## src/rtl/servo_pkg.sv

```systemverilog
// Shared constants, types and the angle-to-pulse-width helper for the servo
// pose sequencer and its frame timer.
package servo_pkg;

    localparam logic [31:0] MIN_DUTY            = 32'd35000;
    localparam logic [31:0] DUTY_PER_DEG        = 32'd500;
    localparam logic [7:0]  MAX_ANGLE           = 8'd180;
    localparam logic [31:0] PARK_DUTY           = 32'd80000;
    localparam int          DEFAULT_FRAME_TICKS = 1000001;

    typedef enum logic [1:0] {
        IDLE  = 2'd0,
        LOAD  = 2'd1,
        DWELL = 2'd2
    } state_t;

    typedef struct packed {
        logic [7:0] angle;
        logic [7:0] dwell;
    } pose_t;

    // Out-of-range angles saturate at the mechanical end stop.
    function automatic logic [31:0] angle_to_duty(input logic [7:0] angle);
        logic [7:0] a;
        a = (angle > MAX_ANGLE) ? MAX_ANGLE : angle;
        return MIN_DUTY + ({24'd0, a} * DUTY_PER_DEG);
    endfunction

endpackage

```

## src/rtl/servo_frame_timer.sv

```systemverilog
// Free-running frame counter; emits a one-cycle strobe while the count sits at
// FRAME_TICKS-1 so playback stays in phase with the downstream PWM period.
module servo_frame_timer #(
    parameter int FRAME_TICKS = 1000001
) (
    input  logic clk,
    input  logic reset,
    output logic tick
);
    localparam int CW = $clog2(FRAME_TICKS);

    logic [CW-1:0] cnt_r;
    logic          tick_r;

    // Counter wraps after FRAME_TICKS-1; the strobe is pre-decoded one count early.
    always_ff @(posedge clk) begin
        if (!reset) begin
            cnt_r  <= '0;
            tick_r <= 1'b0;
        end else begin
            if (cnt_r == CW'(FRAME_TICKS - 1)) begin
                cnt_r <= '0;
            end else begin
                cnt_r <= cnt_r + CW'(1);
            end
            tick_r <= (cnt_r == CW'(FRAME_TICKS - 2));
        end
    end

    assign tick = tick_r;

endmodule

```

## src/rtl/servo_pose_sequencer.sv

```systemverilog
// Pose table plus playback FSM feeding the servo PWM generator's duty input.
// Poses are written while idle and replayed one per dwell period of frame ticks.
module servo_pose_sequencer
    import servo_pkg::*;
#(
    parameter int DEPTH       = 16,
    parameter int FRAME_TICKS = DEFAULT_FRAME_TICKS
) (
    input  logic                     clk,
    input  logic                     reset,
    input  logic                     wr_valid,
    output logic                     wr_ready,
    input  logic [7:0]               wr_angle,
    input  logic [7:0]               wr_dwell,
    input  logic                     clear,
    input  logic                     start,
    input  logic                     stop,
    input  logic                     loop_en,
    output logic [31:0]              duty,
    output logic                     busy,
    output logic                     done,
    output logic [$clog2(DEPTH)-1:0] pose_idx,
    output logic [$clog2(DEPTH):0]   count
);
    localparam int IDX_W = $clog2(DEPTH);
    localparam int CNT_W = IDX_W + 1;

    state_t             state_r, state_s;
    logic [IDX_W-1:0]   pose_idx_r, idx_s;
    logic [CNT_W-1:0]   count_r, count_s;
    logic [7:0]         dwell_r, dwell_s;
    logic [31:0]        duty_r, duty_s;
    logic               done_r, done_s;
    logic               busy_r;
    logic               tick_s;
    logic               wr_ready_s, wr_fire_s, last_s;
    pose_t              cur_s;
    pose_t              table_r [DEPTH];

    servo_frame_timer #(.FRAME_TICKS(FRAME_TICKS)) u_frame_timer (
        .clk   (clk),
        .reset (reset),
        .tick  (tick_s)
    );

    // Write handshake, table occupancy and playback next-state logic.
    always_comb begin
        state_s    = state_r;
        idx_s      = pose_idx_r;
        dwell_s    = dwell_r;
        duty_s     = duty_r;
        done_s     = 1'b0;
        count_s    = count_r;
        cur_s      = table_r[pose_idx_r];
        last_s     = ({1'b0, pose_idx_r} == (count_r - CNT_W'(1)));
        wr_ready_s = (state_r == IDLE) && (count_r < CNT_W'(DEPTH)) && !clear;
        wr_fire_s  = wr_valid && wr_ready_s;

        if ((state_r == IDLE) && clear) begin
            count_s = '0;
        end else if (wr_fire_s) begin
            count_s = count_r + CNT_W'(1);
        end else begin
            count_s = count_r;
        end

        case (state_r)
            IDLE: begin
                if (stop) begin
                    state_s = IDLE;
                end else if (start && (count_r != '0)) begin
                    state_s = LOAD;
                    idx_s   = '0;
                end else begin
                    state_s = IDLE;
                end
            end
            LOAD: begin
                if (stop) begin
                    state_s = IDLE;
                end else begin
                    duty_s  = angle_to_duty(cur_s.angle);
                    dwell_s = (cur_s.dwell == 8'd0) ? 8'd1 : cur_s.dwell;
                    state_s = DWELL;
                end
            end
            DWELL: begin
                if (stop) begin
                    state_s = IDLE;
                end else if (tick_s) begin
                    // loop_en is looked at only here, so it may change mid-playback.
                    if (dwell_r != 8'd1) begin
                        dwell_s = dwell_r - 8'd1;
                    end else if (!last_s) begin
                        idx_s   = pose_idx_r + IDX_W'(1);
                        state_s = LOAD;
                    end else if (loop_en) begin
                        idx_s   = '0;
                        state_s = LOAD;
                    end else begin
                        state_s = IDLE;
                        done_s  = 1'b1;
                    end
                end else begin
                    state_s = DWELL;
                end
            end
            default: begin
                state_s = IDLE;
            end
        endcase
    end

    // Pose table storage; only entries below count_r hold meaningful data.
    always_ff @(posedge clk) begin
        if (wr_fire_s) begin
            table_r[count_r[IDX_W-1:0]] <= {wr_angle, wr_dwell};
        end
    end

    // State and output registers.
    always_ff @(posedge clk) begin
        if (!reset) begin
            state_r    <= IDLE;
            pose_idx_r <= '0;
            count_r    <= '0;
            dwell_r    <= 8'd0;
            duty_r     <= PARK_DUTY;
            done_r     <= 1'b0;
            busy_r     <= 1'b0;
        end else begin
            state_r    <= state_s;
            pose_idx_r <= idx_s;
            count_r    <= count_s;
            dwell_r    <= dwell_s;
            duty_r     <= duty_s;
            done_r     <= done_s;
            busy_r     <= (state_s != IDLE);
        end
    end

    assign wr_ready = wr_ready_s;
    assign duty     = duty_r;
    assign busy     = busy_r;
    assign done     = done_r;
    assign pose_idx = pose_idx_r;
    assign count    = count_r;

endmodule
```

## config.mk

```make
export PLATFORM = ihp-sg13g2
export DESIGN_NAME = servo_pose_sequencer
export DESIGN_NICKNAME = d
export VERILOG_FILES = /design/src/rtl/servo_pkg.sv /design/src/rtl/servo_frame_timer.sv /design/src/rtl/servo_pose_sequencer.sv
export SDC_FILE = /design/constraint.sdc
export NUM_CORES = 1
export LEC_CHECK = 0
export BUFFER_PORTS_ARGS = -buffer_cell sg13g2_buf_2
export CORE_ASPECT_RATIO = 1.2
export CORE_MARGIN = 18
export CORE_UTILIZATION = 62
export CTS_CLUSTER_SIZE = 5
export DETAILED_ROUTE_END_ITERATION = 10
export GPL_TIMING_DRIVEN = 0
export PLACE_DENSITY = 0.83
export SLEW_MARGIN = 10
export SYNTH_ARGS = -nofsm -noshare
export SYNTH_HDL_FRONTEND = slang
export SYNTH_SLANG_ARGS = --single-unit
```

## constraint.sdc

```tcl
create_clock -name clk -period 3.73 [get_ports clk]
set_input_delay 0.373 -clock clk [delete_from_list [all_inputs] [get_ports clk]]
set_output_delay 0.373 -clock clk [all_outputs]
set_load 0.03 [all_outputs]
```

==> results of run 1 <==
[final timing paths]
path | end | slack (ns) | depth (start not counted)
max | duty[15]$_SDFFE_PN0P_ | 0.08 | 27
min | state_r[1]$_SDFF_PN0_ | 0.20 | 2
max reg2reg | duty[15]$_SDFFE_PN0P_ | 0.08 | 27
min reg2reg | duty[10]$_SDFFE_PN0P_ | 0.30 | 2
[cell families after synthesis]
kind of cell | after synthesis | synth area share [%]
buf+inv | 247 | 6.99
xor+xnor | 52 | 2.37
compound gates | 201 | 6.59
mux | 347 | 24.6
simple gates | 383 | 10.6
flops | 317 | 48.8
other cells | 2 | 0.0456
[through the flow]
step,TNS (ns),util [%],instances,cell area [um^2],total power [mW]
5_1_grt,-0.227,77.4,2112,39300,11.1
6_report,0,77.4,2112,39300,10.8
3_5_place_dp,-5.94,69.3,2000,35200,6.30
3_3_place_gp,0,68.1,1912,34500,6.22
4_1_cts,0,76.9,2092,39000,10.7
2_1_floorplan,0,-,1881,34200,5.95
[per-layer routing]
layer	vias up	wire (um)	track usage, %
Metal1	6626	-	-
Metal2	6522	37900	34.1
Metal3	627	27700	18.1
Metal4	6	4870	0.425
Metal5	-	22	0
[cells in the mapped netlist]
cell        n  share of area (%)
dfrbpq_1  317                 49
mux2_1    268                 15
buf_1     167                3.8
nor2_1    119                2.7
mux4_1     77                9.2
nand2_1    65                1.5
o21ai_1    63                1.8
a21oi_1    56                1.6
nand3_1    42                1.2
xnor2_1    40                1.8
a22oi_1    32                1.1
a21o_1     30                1.2
inv_1      26               0.44
buf_2      24               0.68
nor3_1     23               0.66
and2_1     22               0.63
a221oi_1   20               0.91
nand2b_1   19               0.54
nor4_1     17               0.58
buf_8      15                1.1
or2_1      14               0.40
nor2b_1    13               0.37
nand4_1    12               0.41
xor2_1     12               0.55
buf_4      10               0.46
and3_1      8               0.32
or3_1       6               0.24
and4_1      5               0.23
nand3b_1    5               0.20
or4_1       4               0.18
buf_16      3               0.43
nor2_2      3               0.10
nor4_2      3               0.21
mux2_2      2               0.13
inv_2       1              0.023
inv_4       1              0.034
nand2_2     1              0.034
nor2b_2     1              0.040
nor3_2      1              0.051
tiehi       1              0.023
tielo       1              0.023
[timing repair]
action                                  in CTS  in global routing
gates resized for setup                     26                 31
pin swaps                                    7                 15
cloned                                       0                  0
endpoints found under the setup margin      12                  6
setup buffers                               10                 21
[critical path: cells and delay by family, from the launching register on]
kind	cells	cell delay, ns
AOI/OAI and AO/OA	3	0.56
xor gates and xnor gates	1	0.12
buffers and inverters	12	1.31
DFF	1	0.21
muxes	2	0.32
and+or+nand+nor	9	1.01
[area by class of cell]
cell class	count	area, um^2	area share, %
flip-flops and latches	317	15500	39.6
tie cells	334	2420	6.17
plain buffers	218	2070	5.26
repair buffers	150	1310	3.34
inverters	28	160	0.407
clock buffers	82	3680	9.36
multi-input cells	983	14100	35.9
[sequential cells by signal, indices dropped and copies added (netlist names), named ones only]
| signal | count |
|---|---|
| count | 5 |
| table_r | 256 |
| done | 1 |
| duty | 15 |
| state_r | 2 |
| u_frame_timer.tick | 1 |
| dwell_r | 8 |
| busy | 1 |
| u_frame_timer.cnt_r | 20 |
| pose_idx | 4 |
[power groups by stage]
stage	clock, mW	combinational (mW)	sequential (mW)
floorplan	0	1.17	4.78
global placement	0	1.44	4.78
detailed placement	0	1.51	4.79
CTS	4.38	1.57	4.76
global route	4.54	1.82	4.76
finish	4.40	1.66	4.76
==> metrics.txt, run 1 <==
Taps Inserted 0; portion of the post-synthesis area used by sequential elements 48.8%; global-route wire length before repair 101000 um; CTS Root Buffer Type buf_8; width of the chip 243 um; total of fill cells in the finished design 1831; CP peak stage delay 0.22 ns; signed area change from the synthesized netlist to the final layout 23.4%; Max Cap Violations 0; clock tree from TritonCTS built; final worst setup slack 0.0788 ns; post-synthesis average cell area 20.5 um^2; Final period util 97.9%; power density cells 276 nW/um^2; post-detailed-route DRC marker count 0; largest net degree at the start of global routing 17; total net switching power 2.24 mW; relative max-transition margin 81.4%; transition time at the pin with the least slew margin 0.466 ns; Synth Cell Area 31800 um^2; switching part of the total power 20.7%; crit path launch type flip-flop; number of CTS-inserted buffers 81; row cnt 65; Synth Register Bits 317; total overflow reported by the global router 0; number of H-tree levels 4; half-perimeter wire length of the detailed placement result 46900 um; required arrival time at the worst endpoint 4.00 ns; class of the most critical setup path reg -> reg; final wirelength 70500 um; Final GP Congestion 0.481; hold crit path type in -> reg; Worst Path Max Fanout 8; fraction of final layout cells sized beyond drive strength 1 10.4%; count of input and output buffers 31; Worst-Skew Late Latency 0.40 ns; # clock sinks 317; critical-path cell with the highest stage delay or4_1; Final Net Count 2136; fin. max-slew vios 0; Mapped Cells 1549; clock network fraction of total power 40.7%; static power due to leakage 1050 nW; wire per inst 33.4 um; number of library cell types mapped by synthesis 41; count of hold buffers inserted by post-cts repair 0; Hold Fails Final Rpt 0; die area 69000 um^2; Ys Warns 1; internal power 8.58 mW; highest achievable clock rate 274 MHz; Placeable Area 50700 um^2; worst voltage drop across the vdd grid 6350 uV; final critical-path required period 3.65 ns; pre-CTS setup slack -0.875 ns; clock transition time at the flip-flop clock pins of the worst setup and hold paths 0.02 ns; number of antenna diodes 0; Combinational Power Share 15.3%; Worst Skew 0.00748 ns; signal arrival time at the worst endpoint 3.92 ns; number of DRC violations after detailed-routing iteration 0 1222; hold wc startpoint stop; boundary pin count 67; GRT Total Usage 12.7%; status complete, but fails checks; Vias 13781; die height 284 um; commonest non-fill, non-tap cells in the layout 317 x dfrbpq_1, 317 x tiehi, 268 x mux2_1, 250 x buf_1, 118 x nor2_1; initial cell density of the core 62.8%; antenna violation net count after detailed routing 0; vias in the first global route 13562; max-fanout violation count 1; kind of end point of the critical path flip-flop; antenna violations before repair 0; final count of negative-setup-slack endpoints 0; sequential share of power 44.0%; hold slack final 0.197 ns; via count normalized by instance count 6.53; maximum clock path buffer count 3; First-pass DRT Iterations 4; violations in the final reports max-fanout violations; cell repeated most along the worst path buf_8
No activity file was read; power rests on OpenSTA's default activity.
==> run 2, diff against run 1 <==
--- a/config.mk
+++ b/config.mk
@@ -5,6 +5,7 @@
 export SDC_FILE = /design/constraint.sdc
 export NUM_CORES = 1
 export LEC_CHECK = 0
+export ABC_AREA = 1
 export BUFFER_PORTS_ARGS = -buffer_cell sg13g2_buf_2
 export CORE_ASPECT_RATIO = 1.2
 export CORE_MARGIN = 18
==> metrics.txt, run 2 <==
Buf+Inv Stages, Crit Path 15 (+3); transition time at the pin with the least slew margin 0.568 ns (+0.102 ns); cell repeated most along the worst path nand2_2; most common cell after layout, fill and taps aside nand2_1; largest net degree at the start of global routing 17 (unchanged); most numerous cell types in the synthesized netlist 428 x nand2_1, 368 x o21ai_1, 317 x dfrbpq_1, 204 x inv_1, 186 x nand3_1; Vias 18711 (+36%); number of library cell types mapped by synthesis 37 (-9.8%); violations in the final reports max-fanout violations, negative setup slack; library cell with the highest instance count after synthesis nand2_1; max-fanout violation count 1 (unchanged); pre-CTS setup slack -1.29 ns (-0.418 ns); status complete, but fails checks; total overflow reported by the global router 0 (unchanged); antenna violations before repair 0 (unchanged); global-route wire length before repair 123000 um (+22%); crit path launch type flip-flop; number of CTS-inserted buffers 81 (unchanged); flip-flop count of the largest register, all copies and words added 256 (unchanged); commonest non-fill, non-tap cells in the layout 407 x nand2_1, 371 x buf_1, 368 x o21ai_1, 317 x dfrbpq_1, 317 x tiehi; finished layout cell area 40900 um^2 (+4.1%); maximum clock path buffer count 3 (unchanged); half-perimeter wire length of the detailed placement result 60900 um (+30%); busiest grt layer Metal2; Final Net Count 2947 (+38%); total of fill cells in the finished design 1760 (-3.9%); required arrival time at the worst endpoint 4.01 ns (about the same); final standard cell utilization of the core 81.0% (+3.6 points); Taps Inserted 0 (unchanged); post-detailed-route DRC marker count 0 (unchanged); Synth Register Bits 317 (unchanged); Ys Warns 1 (unchanged); number of H-tree levels 4 (unchanged); hold crit path type in -> reg; final wirelength 87700 um (+24%); Metal4 Use GR 4.38% (+4.0 points); fraction of final layout cells sized beyond drive strength 1 11.5% (+1.2 points); antenna violation net count after detailed routing 0 (unchanged); area leader, netlist dfrbpq_1; clock tree from TritonCTS built; final critical-path required period 4.12 ns (+0.469 ns); Worst path top cell family by delay simple AND/OR/NAND/NOR gates; static power due to leakage 956 nW (-8.6%); power density cells 296 nW/um^2 (+7.4%); signed area change from the synthesized netlist to the final layout 29.8%; highest achievable clock rate 243 MHz (-11%); Placed Cells incl. Taps 2689 (+34%); final cell count without fillers 2923 (+38%); Metal2 Usage GRT 39.8% (+5.6 points); standard cell area after detailed placement 35300 um^2 (+0.30%); Worst-Skew Late Latency 0.40 ns (about the same); signal arrival time at the worst endpoint 4.40 ns (+0.48 ns); row cnt 65 (unchanged); wire per inst 30.0 um (-10%); Worst Skew 0.0126 ns (+0.00510 ns); global-route Metal3 utilization 21.2% (+3.2 points); RSZ-0062 raised after global routing true; Placeable Area 50500 um^2 (-0.47%); Mapped Cells 2181 (+41%); Worst Path Max Fanout 8 (unchanged); clock transition time at the flip-flop clock pins of the worst setup and hold paths 0.02 ns (about the same); post-synthesis average cell area 14.4 um^2 (-30%); Final GP Congestion 0.490 (+1.7%); final worst setup slack -0.390 ns (-0.469 ns); Metal4 WL post-DR 15400 um (+220%); via count normalized by instance count 6.40 (-1.9%); final count of negative-setup-slack endpoints 10 (+10); total power after layout 12.1 mW (+12%); count of hold buffers inserted by post-cts repair 0 (unchanged); Hold Fails Final Rpt 0 (unchanged); number of DRC violations after detailed-routing iteration 0 1892 (+55%); worst voltage drop across the vdd grid 11500 uV (+81%); Final period util 110% (+13 points); First-pass DRT Iterations 5 (+1); Metal3 WL post-DR 32000 um (+16%); die area 68400 um^2 (-0.92%); initial cell density of the core 62.4% (-0.38 points); kind of end point of the critical path flip-flop; biggest area contributors in the synthesized netlist dfrbpq_1 49%, o21ai_1 11%, nand2_1 9.9%; top cell type's share of synthesized area 49.3% (+0.52 points); vias in the first global route 16893 (+25%); portion of the post-synthesis area used by sequential elements 49.3% (+0.52 points); main flop type after synthesis dfrbpq_1; class of the most critical setup path reg -> reg; die height 283 um (-0.47%); # clock sinks 317 (unchanged); CP peak stage delay 0.20 ns (-0.02 ns); Max Cap Violations 0 (unchanged); Synth Cell Area 31500 um^2 (-1.1%); CTS Root Buffer Type buf_8; count of input and output buffers 49 (+58%); GRT Total Usage 15.8% (+3.0 points); boundary pin count 67 (unchanged); aggregate negative setup slack -2.76 ns (-2.76 ns); fin. max-slew vios 0 (unchanged); number of antenna diodes 0 (unchanged); critical-path cell with the highest stage delay nand3_1; width of the chip 242 um (-0.46%); relative max-transition margin 77.3% (-4.1 points); Metal2 Wirelength 39800 um (+5.1%); hold slack final 0.156 ns (-0.0408 ns)
run 2: worst register-to-register path: cells and delay by family, from the launching register on:
kind | cells | stage delay (ns)
xor+xnor | 1 | 0.18
flops | 1 | 0.17
buf+inv | 15 | 1.33
compound gates | 5 | 0.58
simple gates | 19 | 1.73
run 2: cell families after synthesis:
logic type / Yosys count / synth area share [%]
compound gates: 533 / 15.7
xor+xnor: 37 / 1.71
buf+inv: 392 / 9.65
flops: 317 / 49.3
other cells: 2 / 0.0461
simple gates: 900 / 23.6
run 2: worst paths after layout:
kind / endpoint / from / cells after the start / slack (ns)
max: duty[12]$_SDFFE_PN1P_ / flip-flop / 40 / -0.39
min: table_r[15][2]$_DFFE_PP_ / wr_dwell[2] / 3 / 0.16
max reg2reg: duty[12]$_SDFFE_PN1P_ / flip-flop / 40 / -0.39
min reg2reg: u_frame_timer.cnt_r[0]$_SDFF_PP0_ / u_frame_timer.cnt_r[0]$_SDFF_PP0_ / 1 / 0.27
run 2: what timing repair did:
action,4_1_cts,5_1_grt
resized for setup,84,59
setup buffers,102,64
pin swaps,46,61
endpoints found under the setup margin,12,13
run 2: area by class of cell:
type | count | area (um^2) | share of cell area, %
inverters | 212 | 1200 | 2.94
flip-flops and latches | 317 | 15500 | 38.0
multi-input cells | 1470 | 13100 | 32.0
tie cells | 334 | 2420 | 5.93
repair buffers | 330 | 3070 | 7.52
plain buffers | 178 | 1910 | 4.68
clock buffers | 82 | 3680 | 8.99
run 2: layer usage:
| layer | part of all wire [%] | vias up |
|---|---|---|
| Metal3 | 36 | 1645 |
| Metal1 | - | 8541 |
| Metal2 | 45 | 8481 |
| Metal5 | 0.50 | - |
| Metal4 | 18 | 44 |
run 2: power breakdown:
group	internal (mW)	switching, mW
registers	4.69	0.0313
clock network	3.15	1.27
logic	1.21	1.76
==> run 3, diff against run 2 <==
--- a/config.mk
+++ b/config.mk
@@ -14,6 +14,7 @@
 export DETAILED_ROUTE_END_ITERATION = 10
 export GPL_TIMING_DRIVEN = 0
 export PLACE_DENSITY = 0.83
+export REMOVE_ABC_BUFFERS = 1
 export SLEW_MARGIN = 10
 export SYNTH_ARGS = -nofsm -noshare
 export SYNTH_HDL_FRONTEND = slang
==> metrics.txt, run 3 (same netlist as run 2, synthesis figures left out) <==
final wirelength 82500 um (-5.9%); post-detailed-route DRC marker count 0 (unchanged); global-route wire length before repair 111000 um (-9.7%); fraction of final layout cells sized beyond drive strength 1 11.1% (-0.39 points); final count of negative-setup-slack endpoints 7 (-3); CP peak stage delay 0.23 ns (+0.03 ns); end of the worst register-to-register path duty[4]$_SDFFE_PN0P_; max-fanout violation count 1 (unchanged); First-pass DRT Iterations 6 (+1); Final GP Congestion 0.455 (-7.1%); class of the most critical setup path reg -> reg; wire per inst 29.8 um (-0.60%); row cnt 65 (unchanged); width of the chip 242 um (unchanged); count of cells along the worst register-to-register path 47 (+18%); half-perimeter wire length of the detailed placement result 50500 um (-17%); highest achievable clock rate 256 MHz (+5.4%); vias in the first global route 15837 (-6.3%); boundary pin count 67 (unchanged); static power due to leakage 1030 nW (+7.9%); commonest non-fill, non-tap cells in the layout 408 x nand2_1, 368 x o21ai_1, 317 x tiehi, 314 x dfrbpq_1, 242 x buf_1; R2R Setup Slk -0.18 ns (+0.21 ns); Worst Skew 0.0187 ns (+0.00617 ns); required arrival time at the worst endpoint 4.00 ns (about the same); # clock sinks 317 (unchanged); Placeable Area 50500 um^2 (unchanged); relative max-transition margin 87.0% (+9.6 points); Worst path top cell family by delay buffers and inverters; Hold Fails Final Rpt 0 (unchanged); Vias 18251 (-2.5%); CTS Root Buffer Type buf_8; Max Cap Violations 0 (unchanged); signal arrival time at the worst endpoint 4.18 ns (-0.22 ns); die area 68400 um^2 (unchanged); maximum clock path buffer count 3 (unchanged); count of hold buffers inserted by post-cts repair 0 (unchanged); standard cell area after detailed placement 34000 um^2 (-3.5%); clock tree from TritonCTS built; cell repeated most along the worst path buf_1; clock transition time at the flip-flop clock pins of the worst setup and hold paths 0.02 ns (about the same); aggregate negative setup slack -0.747 ns (+2.01 ns); die height 283 um (unchanged); number of DRC violations after detailed-routing iteration 0 2353 (+24%); via count normalized by instance count 6.60 (+3.1%); violations in the final reports max-fanout violations, negative setup slack; most common cell after layout, fill and taps aside nand2_1; Buf+Inv Stages, Crit Path 33 (+18); total of fill cells in the finished design 1857 (+5.5%); largest net degree at the start of global routing 17 (unchanged); status complete, but fails checks; worst voltage drop across the vdd grid 9880 uV (-14%); worst setup path endpoint duty[4]$_SDFFE_PN0P_; Worst Path Max Fanout 8 (unchanged); final worst setup slack -0.180 ns (+0.210 ns); total overflow reported by the global router 0 (unchanged); number of H-tree levels 4 (unchanged); hold crit path type in -> reg; fin. max-slew vios 0 (unchanged); kind of end point of the critical path flip-flop; number of antenna diodes 0 (unchanged); initial cell density of the core 62.4% (unchanged); power density cells 299 nW/um^2 (+1.0%); transition time at the pin with the least slew margin 0.327 ns (-0.241 ns); GRT Total Usage 13.9% (-1.8 points); count of input and output buffers 49 (unchanged); Taps Inserted 0 (unchanged); Worst-Skew Late Latency 0.40 ns (about the same); Final Net Count 2790 (-5.3%); instance count on the critical path 47 (+18%); signed area change from the synthesized netlist to the final layout 25.0%; final critical-path required period 3.91 ns (-0.210 ns); Final period util 105% (-5.6 points); antenna violations before repair 0 (unchanged); RSZ-0062 raised after global routing true; finished layout cell area 39300 um^2 (-3.8%); flip-flop count of the largest register, all copies and words added 256 (unchanged); number of CTS-inserted buffers 81 (unchanged); crit path launch type flip-flop; antenna violation net count after detailed routing 0 (unchanged); critical-path cell with the highest stage delay dfrbpq_2
run 3: cell count changes in the layout (fill, tap and decap cells not counted), sizes merged:
cell / before / now
buf: 590 / 433
run 3: cell type report:
class                      instances  area [um^2]  area share (%)
inverter                         212         1220            3.09
sequential                       317        15500            39.5
multi-input combinational       1470        13100            33.2
tie                              334         2420            6.16
clock buffer                      82         3680            9.34
timing repair buffer             351         3430            8.71
run 3: worst reg2reg max path: cells and delay by family, from the launching register on:
kind | cells | stage delay [ns]
compound gates | 3 | 0.18
buf+inv | 33 | 2.38
flops | 1 | 0.23
simple gates | 11 | 0.96
run 3: layer usage:
layer   vias to the layer above  wire length (um)  GRT usage, %
Metal5                        -               399             0
Metal4                       63             13700          2.72
Metal3                     1646             29400          18.7
Metal2                     8349             39000          36.5
Metal1                     8193                 -             -
run 3: worst min path at each step:
stage / startpoint / end / slack (ns) / depth (start not counted)
after CTS: wr_dwell[6] / table_r[15][6]$_DFFE_PP_ / 0.12 / 3
after global placement: u_frame_timer.cnt_r[0]$_SDFF_PP0_ / u_frame_timer.cnt_r[0]$_SDFF_PP0_ / 0.26 / 1
after detailed placement: u_frame_timer.cnt_r[0]$_SDFF_PP0_ / u_frame_timer.cnt_r[0]$_SDFF_PP0_ / 0.27 / 1
after floorplan: u_frame_timer.cnt_r[0]$_SDFF_PP0_ / u_frame_timer.cnt_r[0]$_SDFF_PP0_ / 0.25 / 1
after global routing: wr_dwell[2] / table_r[15][2]$_DFFE_PP_ / 0.12 / 3
final: wr_dwell[6] / table_r[15][6]$_DFFE_PP_ / 0.15 / 3
run 3: stage by stage:
| stage | cells | hold WS, ns | setup WS [ns] | utilization (%) | power (mW) |
|---|---|---|---|---|---|
| after global placement | 2382 | 0.261 | -2.49 | 64.4 | 6.74 |
| after floorplan | 2333 | 0.246 | -0.834 | - | 6.43 |
| after global routing | 2766 | 0.117 | -0.449 | 77.9 | 12.1 |
| after detailed placement | 2595 | 0.271 | -0.919 | 67.4 | 6.82 |
| final | 2766 | 0.154 | -0.180 | 77.9 | 11.8 |
| after CTS | 2701 | 0.121 | 0.00126 | 75.7 | 11.3 |
run 3: where the power goes:
| part | internal (mW) | total (mW) | switching, mW |
|---|---|---|---|
| combinational | 1.02 | 2.60 | 1.58 |
| clock | 3.15 | 4.44 | 1.30 |
| sequential | 4.69 | 4.72 | 0.0358 |
run 3: timing repair:
item / CTS / global route
pin swaps: 24 / 61
resized for setup: 83 / 90
endpoints found under the setup margin: 11 / 9
setup buffers: 26 / 67
cloned: 0 / 0
